File: src/rtl/proj_pkg.sv
// Shared widths and FSM state type for the fragment min-hash scanner.
package proj_pkg;

   localparam int FM_EXTENDER_FRAG_LEN_BITS = 16;
   localparam int SIGNED_INDICE_LEN         = 8;
   localparam int MH_HASH_BITS              = 8;

   typedef enum logic [1:0] {
      IDLE,
      SCAN,
      DRAIN,
      OUT
   } mh_state_t;

endpackage

File: src/rtl/proj_frag_hash.sv
// Combinational fragment hash: XOR-fold into HASH_BITS chunks, then fold*a + b
// truncated to HASH_BITS.
module proj_frag_hash #(
   parameter int FRAG_LEN  = proj_pkg::FM_EXTENDER_FRAG_LEN_BITS,
   parameter int HASH_BITS = proj_pkg::MH_HASH_BITS
) (
   input  logic [FRAG_LEN-1:0]  frag,
   input  logic [HASH_BITS-1:0] seed_a,
   input  logic [HASH_BITS-1:0] seed_b,
   output logic [HASH_BITS-1:0] hash
);

   localparam int CHUNKS = (FRAG_LEN + HASH_BITS - 1) / HASH_BITS;

   logic [CHUNKS*HASH_BITS-1:0] padded;
   logic [HASH_BITS-1:0]        fold;

   // The top chunk is zero-padded so a partial chunk folds in cleanly.
   always_comb begin
      padded                = '0;
      padded[FRAG_LEN-1:0]  = frag;
      fold                  = '0;
      for (int i = 0; i < CHUNKS; i++) begin
         fold = fold ^ padded[i*HASH_BITS +: HASH_BITS];
      end
   end

   assign hash = fold * seed_a + seed_b;

endmodule

File: src/rtl/proj_frag_minhash.sv
// Scans a signed index range of the feature memory and reports the minimum
// fragment hash and its index through a valid/ready result port.
module proj_frag_minhash #(
   parameter int FRAG_LEN          = proj_pkg::FM_EXTENDER_FRAG_LEN_BITS,
   parameter int SIGNED_INDICE_LEN = proj_pkg::SIGNED_INDICE_LEN,
   parameter int HASH_BITS         = proj_pkg::MH_HASH_BITS
) (
   input  logic                         clk,
   input  logic                         rst_n,
   input  logic                         start,
   input  logic [SIGNED_INDICE_LEN-1:0] idx_first,
   input  logic [SIGNED_INDICE_LEN-1:0] idx_last,
   input  logic [HASH_BITS-1:0]         seed_a,
   input  logic [HASH_BITS-1:0]         seed_b,
   output logic [SIGNED_INDICE_LEN-1:0] frag_idx,
   input  logic [FRAG_LEN-1:0]          frag_rdata,
   output logic                         busy,
   output logic                         out_valid,
   input  logic                         out_ready,
   output logic [HASH_BITS-1:0]         out_min_hash,
   output logic [SIGNED_INDICE_LEN-1:0] out_min_idx,
   output logic                         scan_done
);

   import proj_pkg::*;

   mh_state_t                    state;
   logic                         drain_cnt;
   logic [SIGNED_INDICE_LEN-1:0] last_r;
   logic [HASH_BITS-1:0]         a_r;
   logic [HASH_BITS-1:0]         b_r;

   logic                         s1_valid;
   logic [FRAG_LEN-1:0]          s1_data;
   logic [SIGNED_INDICE_LEN-1:0] s1_idx;
   logic                         s2_valid;
   logic [HASH_BITS-1:0]         s2_hash;
   logic [SIGNED_INDICE_LEN-1:0] s2_idx;
   logic [HASH_BITS-1:0]         hash_c;

   proj_frag_hash #(
      .FRAG_LEN  (FRAG_LEN),
      .HASH_BITS (HASH_BITS)
   ) u_hash (
      .frag   (s1_data),
      .seed_a (a_r),
      .seed_b (b_r),
      .hash   (hash_c)
   );

   // Two-stage capture/hash pipeline; only SCAN cycles carry valid data.
   always_ff @(posedge clk) begin
      if (!rst_n) begin
         s1_valid <= 1'b0;
         s1_data  <= '0;
         s1_idx   <= '0;
         s2_valid <= 1'b0;
         s2_hash  <= '0;
         s2_idx   <= '0;
      end else begin
         s1_valid <= (state == SCAN);
         s1_data  <= frag_rdata;
         s1_idx   <= frag_idx;
         s2_valid <= s1_valid;
         s2_hash  <= hash_c;
         s2_idx   <= s2_idx_next(s1_idx);
      end
   end

   function automatic logic [SIGNED_INDICE_LEN-1:0] s2_idx_next(
      input logic [SIGNED_INDICE_LEN-1:0] idx);
      return idx;
   endfunction

   // Control FSM plus the min registers; DRAIN covers the two pipeline stages
   // so the last min update lands on the same edge that raises out_valid.
   always_ff @(posedge clk) begin
      if (!rst_n) begin
         state        <= IDLE;
         drain_cnt    <= 1'b0;
         last_r       <= '0;
         a_r          <= '0;
         b_r          <= '0;
         frag_idx     <= '0;
         busy         <= 1'b0;
         out_valid    <= 1'b0;
         scan_done    <= 1'b0;
         out_min_hash <= '1;
         out_min_idx  <= '0;
      end else begin
         scan_done <= 1'b0;
         case (state)
            IDLE: begin
               if (start) begin
                  a_r          <= seed_a;
                  b_r          <= seed_b;
                  last_r       <= idx_last;
                  out_min_hash <= '1;
                  out_min_idx  <= idx_first;
                  busy         <= 1'b1;
                  if ($signed(idx_first) > $signed(idx_last)) begin
                     state     <= OUT;
                     out_valid <= 1'b1;
                  end else begin
                     state    <= SCAN;
                     frag_idx <= idx_first;
                  end
               end
            end
            SCAN: begin
               if (frag_idx == last_r) begin
                  state     <= DRAIN;
                  frag_idx  <= '0;
                  drain_cnt <= 1'b0;
               end else begin
                  frag_idx <= frag_idx + 1'b1;
               end
            end
            DRAIN: begin
               if (drain_cnt) begin
                  state     <= OUT;
                  out_valid <= 1'b1;
               end else begin
                  drain_cnt <= 1'b1;
               end
            end
            OUT: begin
               if (out_ready) begin
                  state     <= IDLE;
                  out_valid <= 1'b0;
                  busy      <= 1'b0;
                  scan_done <= 1'b1;
               end
            end
            default: state <= IDLE;
         endcase
         if (s2_valid && (s2_hash < out_min_hash)) begin
            out_min_hash <= s2_hash;
            out_min_idx  <= s2_idx;
         end
      end
   end

endmodule

File: config.mk
export PLATFORM = ihp-sg13g2
export DESIGN_NAME = proj_frag_minhash
export DESIGN_NICKNAME = d
export VERILOG_FILES = /design/src/rtl/proj_pkg.sv /design/src/rtl/proj_frag_hash.sv /design/src/rtl/proj_frag_minhash.sv
export SDC_FILE = /design/constraint.sdc
export NUM_CORES = 1
export LEC_CHECK = 0
export BUFFER_PORTS_ARGS = -buffer_cell sg13g2_buf_2
export CORE_AREA = 17 17 129 187
export CTS_CLUSTER_DIAMETER = 120
export DETAILED_ROUTE_END_ITERATION = 8
export DIE_AREA = 0 0 146 204
export PLACE_DENSITY = 0.89
export SLEW_MARGIN = 10
export SYNTH_ARGS = -nofsm -noshare
export SYNTH_HDL_FRONTEND = slang
export SYNTH_HIERARCHICAL = 1
export SYNTH_SLANG_ARGS = --single-unit
File: constraint.sdc
create_clock -name clk -period 2.6 [get_ports clk]
set_input_delay 0.39 -clock clk [delete_from_list [all_inputs] [get_ports clk]]
set_output_delay 0.39 -clock clk [all_outputs]
set_load 0.05 [all_outputs]
==> metrics.md, run 1 <==
| Metric | Value |
|---|---|
| Result of the run | `finished with violations` |
| Failing checks | `max-fanout violations` |
| Initial cell density of the core | `58.5%` |
| Required time of the worst setup path | `2.78 ns` |
| Final count of pins violating max slew | `0` |
| Final number of hold-violating endpoints | `0` |
| Worst hold-check path type | `in -> reg` |
| Worst VDD drop | `between 5 and 6 mV` |
| Cell row count | `44` |
| Remaining number of nets flagged by the antenna check after routing | `0` |
| DRC Markers | `0` |
| Maxcap violations | `0` |
| DR top layer | `Metal4` |
| DR WL/cell | `21.9 µm` |
| Worst setup SP type | `register` |
| Cts bufs inserted | `17` |
| Overall die height | `204 µm` |
| Maximum clock skew at final layout | `0.00561 ns` |
| Area share of xor/xnor cells in the synthesized design | `9.91%` |
| Number of gates given a new drive strength after cts | `0` |
| Largest family of logic cells by synthesized area | `simple AND/OR/NAND/NOR gates` |
| Synth-to-layout area growth | `18.2%` |
| TNS Setup | `0 ns` |
| DR vias | `5053` |
| DRT Wirelength | `19600 µm` |
| Post-Synthesis Cells | `695` |
| Clock root buffer | `sg13g2_buf_8` |
| Net count reported at finish | `947` |
| Fraction of the mapped netlist area in simple logic gates | `between 20% and 30%` |
| Clock sinks | `96` |
| Most instantiated flip-flop cell in the synthesis netlist | `sg13g2_dfrbpq_1` |
| CTS tree | `built` |
| Width of the die | `146 µm` |
| Clock slew at reported path FFs | `0.03 ns` |
| RSZ-0062 raised after global routing | `false` |
| Power density over the cells | `354 nW/µm²` |
| CP Data Arrival Time | `2.56 ns` |
| First-pass GRT wire length | `30900 µm` |
| Synthesized area divided by synthesized cell count | `15.6 µm²` |
| Final-report setup violation count | `0` |
| Share of cell area taken by muxes after synthesis | `2.68%` |
| Total of flip-flops plus latches after synthesis | `96` |
| Compound-Gate Fraction of Synth Area | `13.9%` |
| Global Route Usage Sum | `9.14%` |
| Number of library cell types mapped by synthesis | `39` |
| Buffer depth of the longest clock path | `2` |
| Non-Filler Instances | `a little under 900` |
| Total instance count after detailed placement | `876` |
| Wire length on Metal4 | `995 µm` |
| Number of I/O pins | `slightly below 80` |
| Diodes inserted | `0` |
| Via count of the first global-routing pass | `4770` |
| Total of hold buffers inserted after clock tree synthesis | `0` |
| Weighted congestion reported at the end of routability-driven placement | `~0.54` |
| Total leakage power | `431 nW` |
| H-tree Lvls | `4` |
| N_taps | `0` |
| Yosys warnings | `4` |
| Portion of the clock cycle consumed by the worst path in the final layout | `91.6%` |
| Avg Vias per Cell | `5.66` |
| Critical path class | `reg -> reg` |
| Starting DRT DRC Count | `353` |
| Endpoint class of the critical path | `register` |
| HPWL after detailed placement | `roughly 15000 µm` |
| CP Max Fanout | `8` |
| Portion of the post-synthesis area used by sequential elements | `43.4%` |
| Metal3 routed WL | `between 7000 and 8000 µm` |
| Length of routed wiring on Metal2 | `11400 µm` |
| Actual slew at the worst max-slew pin | `0.627 ns` |
| Post-CTS Setup Bufs | `0` |
| Max-fanout violation count | `1` |
| Area of the mapped netlist | `10800 µm²` |
| Total Die Area | `29800 µm²` |
| Core Region | `roughly 19000 µm²` |
| Sum of overflow across all layers after global routing | `0` |
| Worst relative slew slack | `about 75%` |
| Initial antenna violation count | `0` |
| Share of layout cells above drive strength 1 | `12.3%` |
| Total of fill cells in the finished design | `892` |
| Maximum number of pins on one net before global-route repair | `17` |
| Final period demand of the worst path | `2.38 ns` |
| Max Fclk | `420 MHz` |
| Clock insertion delay at the later pin of the skew report | `around 0.30 ns` |
| First-pass iteration count of the detailed router | `5` |
| Number of port buffers | `78` |
cell type report:
| class | instances | area, µm² | area share (%) |
|---|---|---|---|
| sequential | 96 | 4700 | 36.7 |
| timing repair buffer | 123 | 1040 | 8.09 |
| clock buffer | 17 | 749 | 5.85 |
| inverter | 16 | 88.9 | 0.695 |
| multi-input combinational | 545 | 5530 | 43.2 |
| tie | 96 | 697 | 5.44 |
logic make-up after synthesis:
family	Yosys count
flops	96
compound gates	146
mux	16
buf+inv	53
xor+xnor	74
other cells	1
simple gates	309
metal layers:
layer   vias up  global-route usage (%)
Metal4        0                       0
Metal5        -                       0
Metal1     2710                       -
Metal2     2166                    26.8
Metal3      177                    11.7
state kept, by name, indices dropped and copies added (netlist names):
signal,count
s2_idx,8
a_r,8
frag_idx,8
out_min_idx,8
s2_valid,1
scan_done,1
out_valid,1
out_min_hash,8
busy,1
s1_idx,8
last_r,8
s1_valid,1
s2_hash,8
b_r,8
state,2
s1_data,16
drain_cnt,1
worst max-delay path, stage by stage (launching register included):
cell,delay (ns)
sg13g2_dfrbpq_1,0.18
sg13g2_xor2_1,0.28
sg13g2_buf_1,0.20
sg13g2_nand2_1,0.18
sg13g2_nor2_1,0.17
sg13g2_xor2_1,0.15
sg13g2_xnor2_1,0.19
sg13g2_xnor2_1,0.16
sg13g2_a221oi_1,0.20
sg13g2_a21oi_2,0.09
sg13g2_or4_1,0.22
sg13g2_nand4_1,0.06
sg13g2_xor2_1,0.10
sg13g2_and2_1,0.09
report_power, final:
part | switching [W] | internal (W)
sequential | 0.0000896 | 0.00220
combinational | 0.000530 | 0.000353
clock | 0.000430 | 0.000920
total | 0.00105 | 0.00348
worst paths after layout:
| check | start | slack, ns | end | cells after the start |
|---|---|---|---|---|
| worst min register to register | s1_idx[7] | 0.26 | s2_idx[7] | 1 |
| worst min-delay path | frag_rdata[7] | 0.25 | s1_data[7] | 2 |
| worst max-delay path | s1_data[0] | 0.22 | s2_hash[7] | 13 |
| worst max register to register | s1_data[0] | 0.22 | s2_hash[7] | 13 |
layout by cell type, fill, tap and decap left out, types with 13 or more instances in the layout:
cell type / instances
sg13g2_nand2_1: 129
sg13g2_dfrbpq_1: 96
sg13g2_tiehi: 96
sg13g2_buf_2: 79
sg13g2_a21oi_1: 58
sg13g2_and2_1: 56
sg13g2_o21ai_1: 44
sg13g2_buf_1: 44
sg13g2_xnor2_1: 41
sg13g2_nand2b_1: 35
sg13g2_xor2_1: 33
sg13g2_nor2_1: 23
sg13g2_a21o_1: 22
sg13g2_mux2_1: 16
sg13g2_buf_16: 16
sg13g2_inv_1: 15
sg13g2_a221oi_1: 13
Yosys cell counts (all sizes together) (9+ instances only):
library cell | instances | area (µm²)
nand2 | 130 | 947
dfrbpq | 96 | 4700
a21oi | 61 | 570
and2 | 56 | 508
o21ai | 44 | 399
xnor2 | 41 | 595
buf | 37 | 508
nand2b | 36 | 332
xor2 | 33 | 479
nor2 | 26 | 200
a21o | 22 | 279
inv | 16 | 88.9
mux2 | 16 | 290
a221oi | 13 | 189
nor2b | 13 | 125
nand3 | 11 | 99.8
nand3b | 9 | 114
nand4 | 9 | 98.0
stage by stage:
step / power (W) / hold WS, ns / util (%) / instance area, µm² / setup WS, ns
after global placement: 0.00316 / 0.250 / 65.1 / 12100 / 0.366
after detailed placement: 0.00318 / 0.252 / 65.1 / 12100 / 0.278
after CTS: 0.00454 / 0.226 / 69.1 / 12800 / 0.242
after global routing: 0.00470 / 0.212 / 69.1 / 12800 / 0.0208
after floorplan: 0.00301 / 0.249 / - / 11500 / 0.552
final: 0.00453 / 0.245 / 69.1 / 12800 / 0.218
No activity file was read; power rests on OpenSTA's default activity.
==> run 2: changes to the inputs <==
Clock period 2.6 ns to 2.4 ns, I/O delays scaled along.
==> run 2 against run 1 <==
Compared with the run above:
- the run still ends with max-fanout violations unresolved
- count of clock-buffer cells in the layout unchanged
- clock skew about the same
- routed wire length up 3.1%
- maximum frequency up 6.4%
- non-clock buffer count up 17
- highest routed layer is now Metal5
==> metrics.md, run 2 (synthesis gave the netlist of run 1 again) <==
| Metric | Value |
|---|---|
| Buffers plus inverters on the worst setup path | `1 (unchanged)` |
| Overall die height | `204 µm (unchanged)` |
| Total chip power | `0.00493 W (+8.9%)` |
| Dominant delay contributor by cell family on the critical path | `compound AO/OA/AOI/OAI gates` |
| Maximum clock skew at final layout | `0.00600 ns (+0.000392 ns)` |
| Final count of pins violating max slew | `0 (unchanged)` |
| Endpoint of the worst setup timing path | `s2_hash[7]` |
| First-pass GRT wire length | `31800 µm (+3.0%)` |
| Max-fanout violation count | `1 (unchanged)` |
| CP Max Fanout | `6 (-2)` |
| Required time of the worst setup path | `2.58 ns (-0.20 ns)` |
| Via count of the first global-routing pass | `4891 (+2.5%)` |
| Setup slack of the most critical reg-to-reg path | `0.16 ns (-0.06 ns)` |
| Master of the slowest instance on the critical path | `sg13g2_xor2_1` |
| Clock sinks | `96 (unchanged)` |
| Starting DRT DRC Count | `382 (+8.2%)` |
| Buffer depth of the longest clock path | `2 (unchanged)` |
| Hold Path Depth | `2 (unchanged)` |
| R2r startpoint | `s1_data[10]` |
| Initial antenna violation count | `0 (unchanged)` |
| Avg Vias per Cell | `5.73 (+1.3%)` |
| Portion of the clock cycle consumed by the worst path in the final layout | `93.3% (+1.7 points)` |
| DR WL/cell | `22.2 µm (+1.2%)` |
| Startpoint of the worst setup timing path | `s1_data[10]` |
| Share of layout cells above drive strength 1 | `12.9% (+0.54 points)` |
| Commonest non-fill, non-tap cell in the layout | `sg13g2_nand2_1` |
| CP Data Arrival Time | `2.42 ns (-0.14 ns)` |
| DR vias | `5218 (+3.3%)` |
| Worst relative slew slack | `76.1% (+1.2 points)` |
| Worst Reg2Reg Path Length in Cells | `14 (+1)` |
| Register with the most flip-flops | `s1_data` |
| Post-Route Utilization | `69.9% (+0.76 points)` |
| Ordered cell list for the critical path | `xor2_1 -> buf_2 -> a21oi_1 -> o21ai_1 -> xnor2_1 -> xnor2_1 -> o21ai_1 -> nand3_1 -> a221oi_1 -> a21oi_2 -> or4_1 -> nand4_1 -> xor2_1 -> and2_1` |
| Final number of hold-violating endpoints | `0 (unchanged)` |
| Endpoint class of the critical path | `register` |
| Actual slew at the worst max-slew pin | `0.598 ns (-0.0292 ns)` |
| Width of the die | `146 µm (unchanged)` |
| Clock root buffer | `sg13g2_buf_8` |
| Remaining number of nets flagged by the antenna check after routing | `0 (unchanged)` |
| Endpoint of the most critical register-to-register path | `s2_hash[7]` |
| Cell row count | `44 (unchanged)` |
| Worst path depth | `14 (+1)` |
| H-tree Lvls | `4 (unchanged)` |
| DRT Wirelength | `20200 µm (+3.1%)` |
| Crit path largest cell delay | `0.22 ns (-0.06 ns)` |
| Worst setup SP type | `register` |
| TNS Setup | `0 ns (unchanged)` |
| Total of fill cells in the finished design | `879 (-1.5%)` |
| Critical path class | `reg -> reg` |
| Final-report setup violation count | `0 (unchanged)` |
| Failing checks | `max-fanout violations` |
| Weighted congestion reported at the end of routability-driven placement | `0.533 (-1.6%)` |
| N_taps | `0 (unchanged)` |
| CTS tree | `built` |
| Total leakage power | `426 nW (-1.1%)` |
| HPWL after detailed placement | `15700 µm (+3.6%)` |
| Total instance count after detailed placement | `882 (+0.68%)` |
| Cts bufs inserted | `17 (unchanged)` |
| Worst hold-check path type | `in -> reg` |
| Power density over the cells | `381 nW/µm² (+7.7%)` |
| Non-Filler Instances | `910 (+1.9%)` |
| Clock insertion delay at the later pin of the skew report | `0.30 ns (about the same)` |
| Total non-filler cell area in the finished layout | `12900 µm² (+1.1%)` |
| Result of the run | `finished with violations` |
| Maximum number of pins on one net before global-route repair | `17 (unchanged)` |
| Total Die Area | `29800 µm² (unchanged)` |
| Area occupied by multi-input gates | `5530 µm² (+0.13%)` |
| Global Route Usage Sum | `9.39% (+0.25 points)` |
| Most used cells in the layout excluding fill and tap cells | `sg13g2_nand2_1, sg13g2_dfrbpq_1, sg13g2_tiehi` |
| Worst VDD drop | `6.46 mV (+12%)` |
| Number of flip-flops in the largest register | `16 (unchanged)` |
| Core Region | `18500 µm² (unchanged)` |
| Initial cell density of the core | `58.5% (unchanged)` |
| Synth-to-layout area growth | `19.5%` |
| Sum of overflow across all layers after global routing | `0 (unchanged)` |
| DRC Markers | `0 (unchanged)` |
| Number of I/O pins | `79 (unchanged)` |
| Placed Instance Area | `12100 µm² (+0.38%)` |
| Number of port buffers | `78 (unchanged)` |
| Max Fclk | `447 MHz (+6.4%)` |
| Final period demand of the worst path | `2.24 ns (-0.143 ns)` |
| Maxcap violations | `0 (unchanged)` |
| Diodes inserted | `0 (unchanged)` |
| First-pass iteration count of the detailed router | `4 (-1)` |
| Net count reported at finish | `964 (+1.8%)` |
| Clock slew at reported path FFs | `0.03 ns (about the same)` |
| Area used by sequential logic in the layout | `4700 µm² (unchanged)` |
run 2: cell count changes in the layout (fill, tap and decap cells not counted), sizes merged:
cell and change:
buf +17
run 2: power breakdown:
group | switching (W) | internal [W]
clock network | 0.000458 | 0.000997
logic | 0.000592 | 0.000397
registers | 0.0000975 | 0.00239
total | 0.00115 | 0.00378
run 2: cell type report:
cell class / instances / area share, %
Tie cell: 96 / 5.38
Multi-Input combinational cell: 545 / 42.8
Timing Repair Buffer: 140 / 9.04
Clock buffer: 17 / 5.79
Inverter: 16 / 0.687
Sequential cell: 96 / 36.3
run 2: repair_timing:
action                     in CTS  in global routing
setup buffers                   0                 11
hold buffers                    0                  0
gates resized for setup         0                  4
setup endpoints to repair       0                  1
run 2: worst min path at each step:
stage / from / slack, ns / endpoint
2_1_floorplan: s1_idx[0] / 0.25 / s2_idx[0]
5_1_grt: frag_rdata[7] / 0.19 / s1_data[7]
3_5_place_dp: s1_idx[5] / 0.25 / s2_idx[5]
6_report: frag_rdata[14] / 0.22 / s1_data[14]
4_1_cts: frag_rdata[14] / 0.19 / s1_data[14]
3_3_place_gp: s1_idx[2] / 0.25 / s2_idx[2]
run 2: layer usage:
metal | part of all wire [%] | up-vias | GRT usage (%) | routed length, µm
Metal3 | 37 | 204 | 11.8 | 7390
Metal5 | 0.059 | - | 0 | 12
Metal4 | 6.3 | 2 | 0.169 | 1270
Metal1 | - | 2748 | - | -
Metal2 | 57 | 2264 | 27.6 | 11500
run 2: stage by stage:
stage               worst slack, ns  hold WS (ns)
floorplan                     0.352         0.249
global placement              0.181         0.250
detailed placement           0.0702         0.253
CTS                          0.0554         0.193
global route               -0.00899         0.186
finish                        0.161         0.217
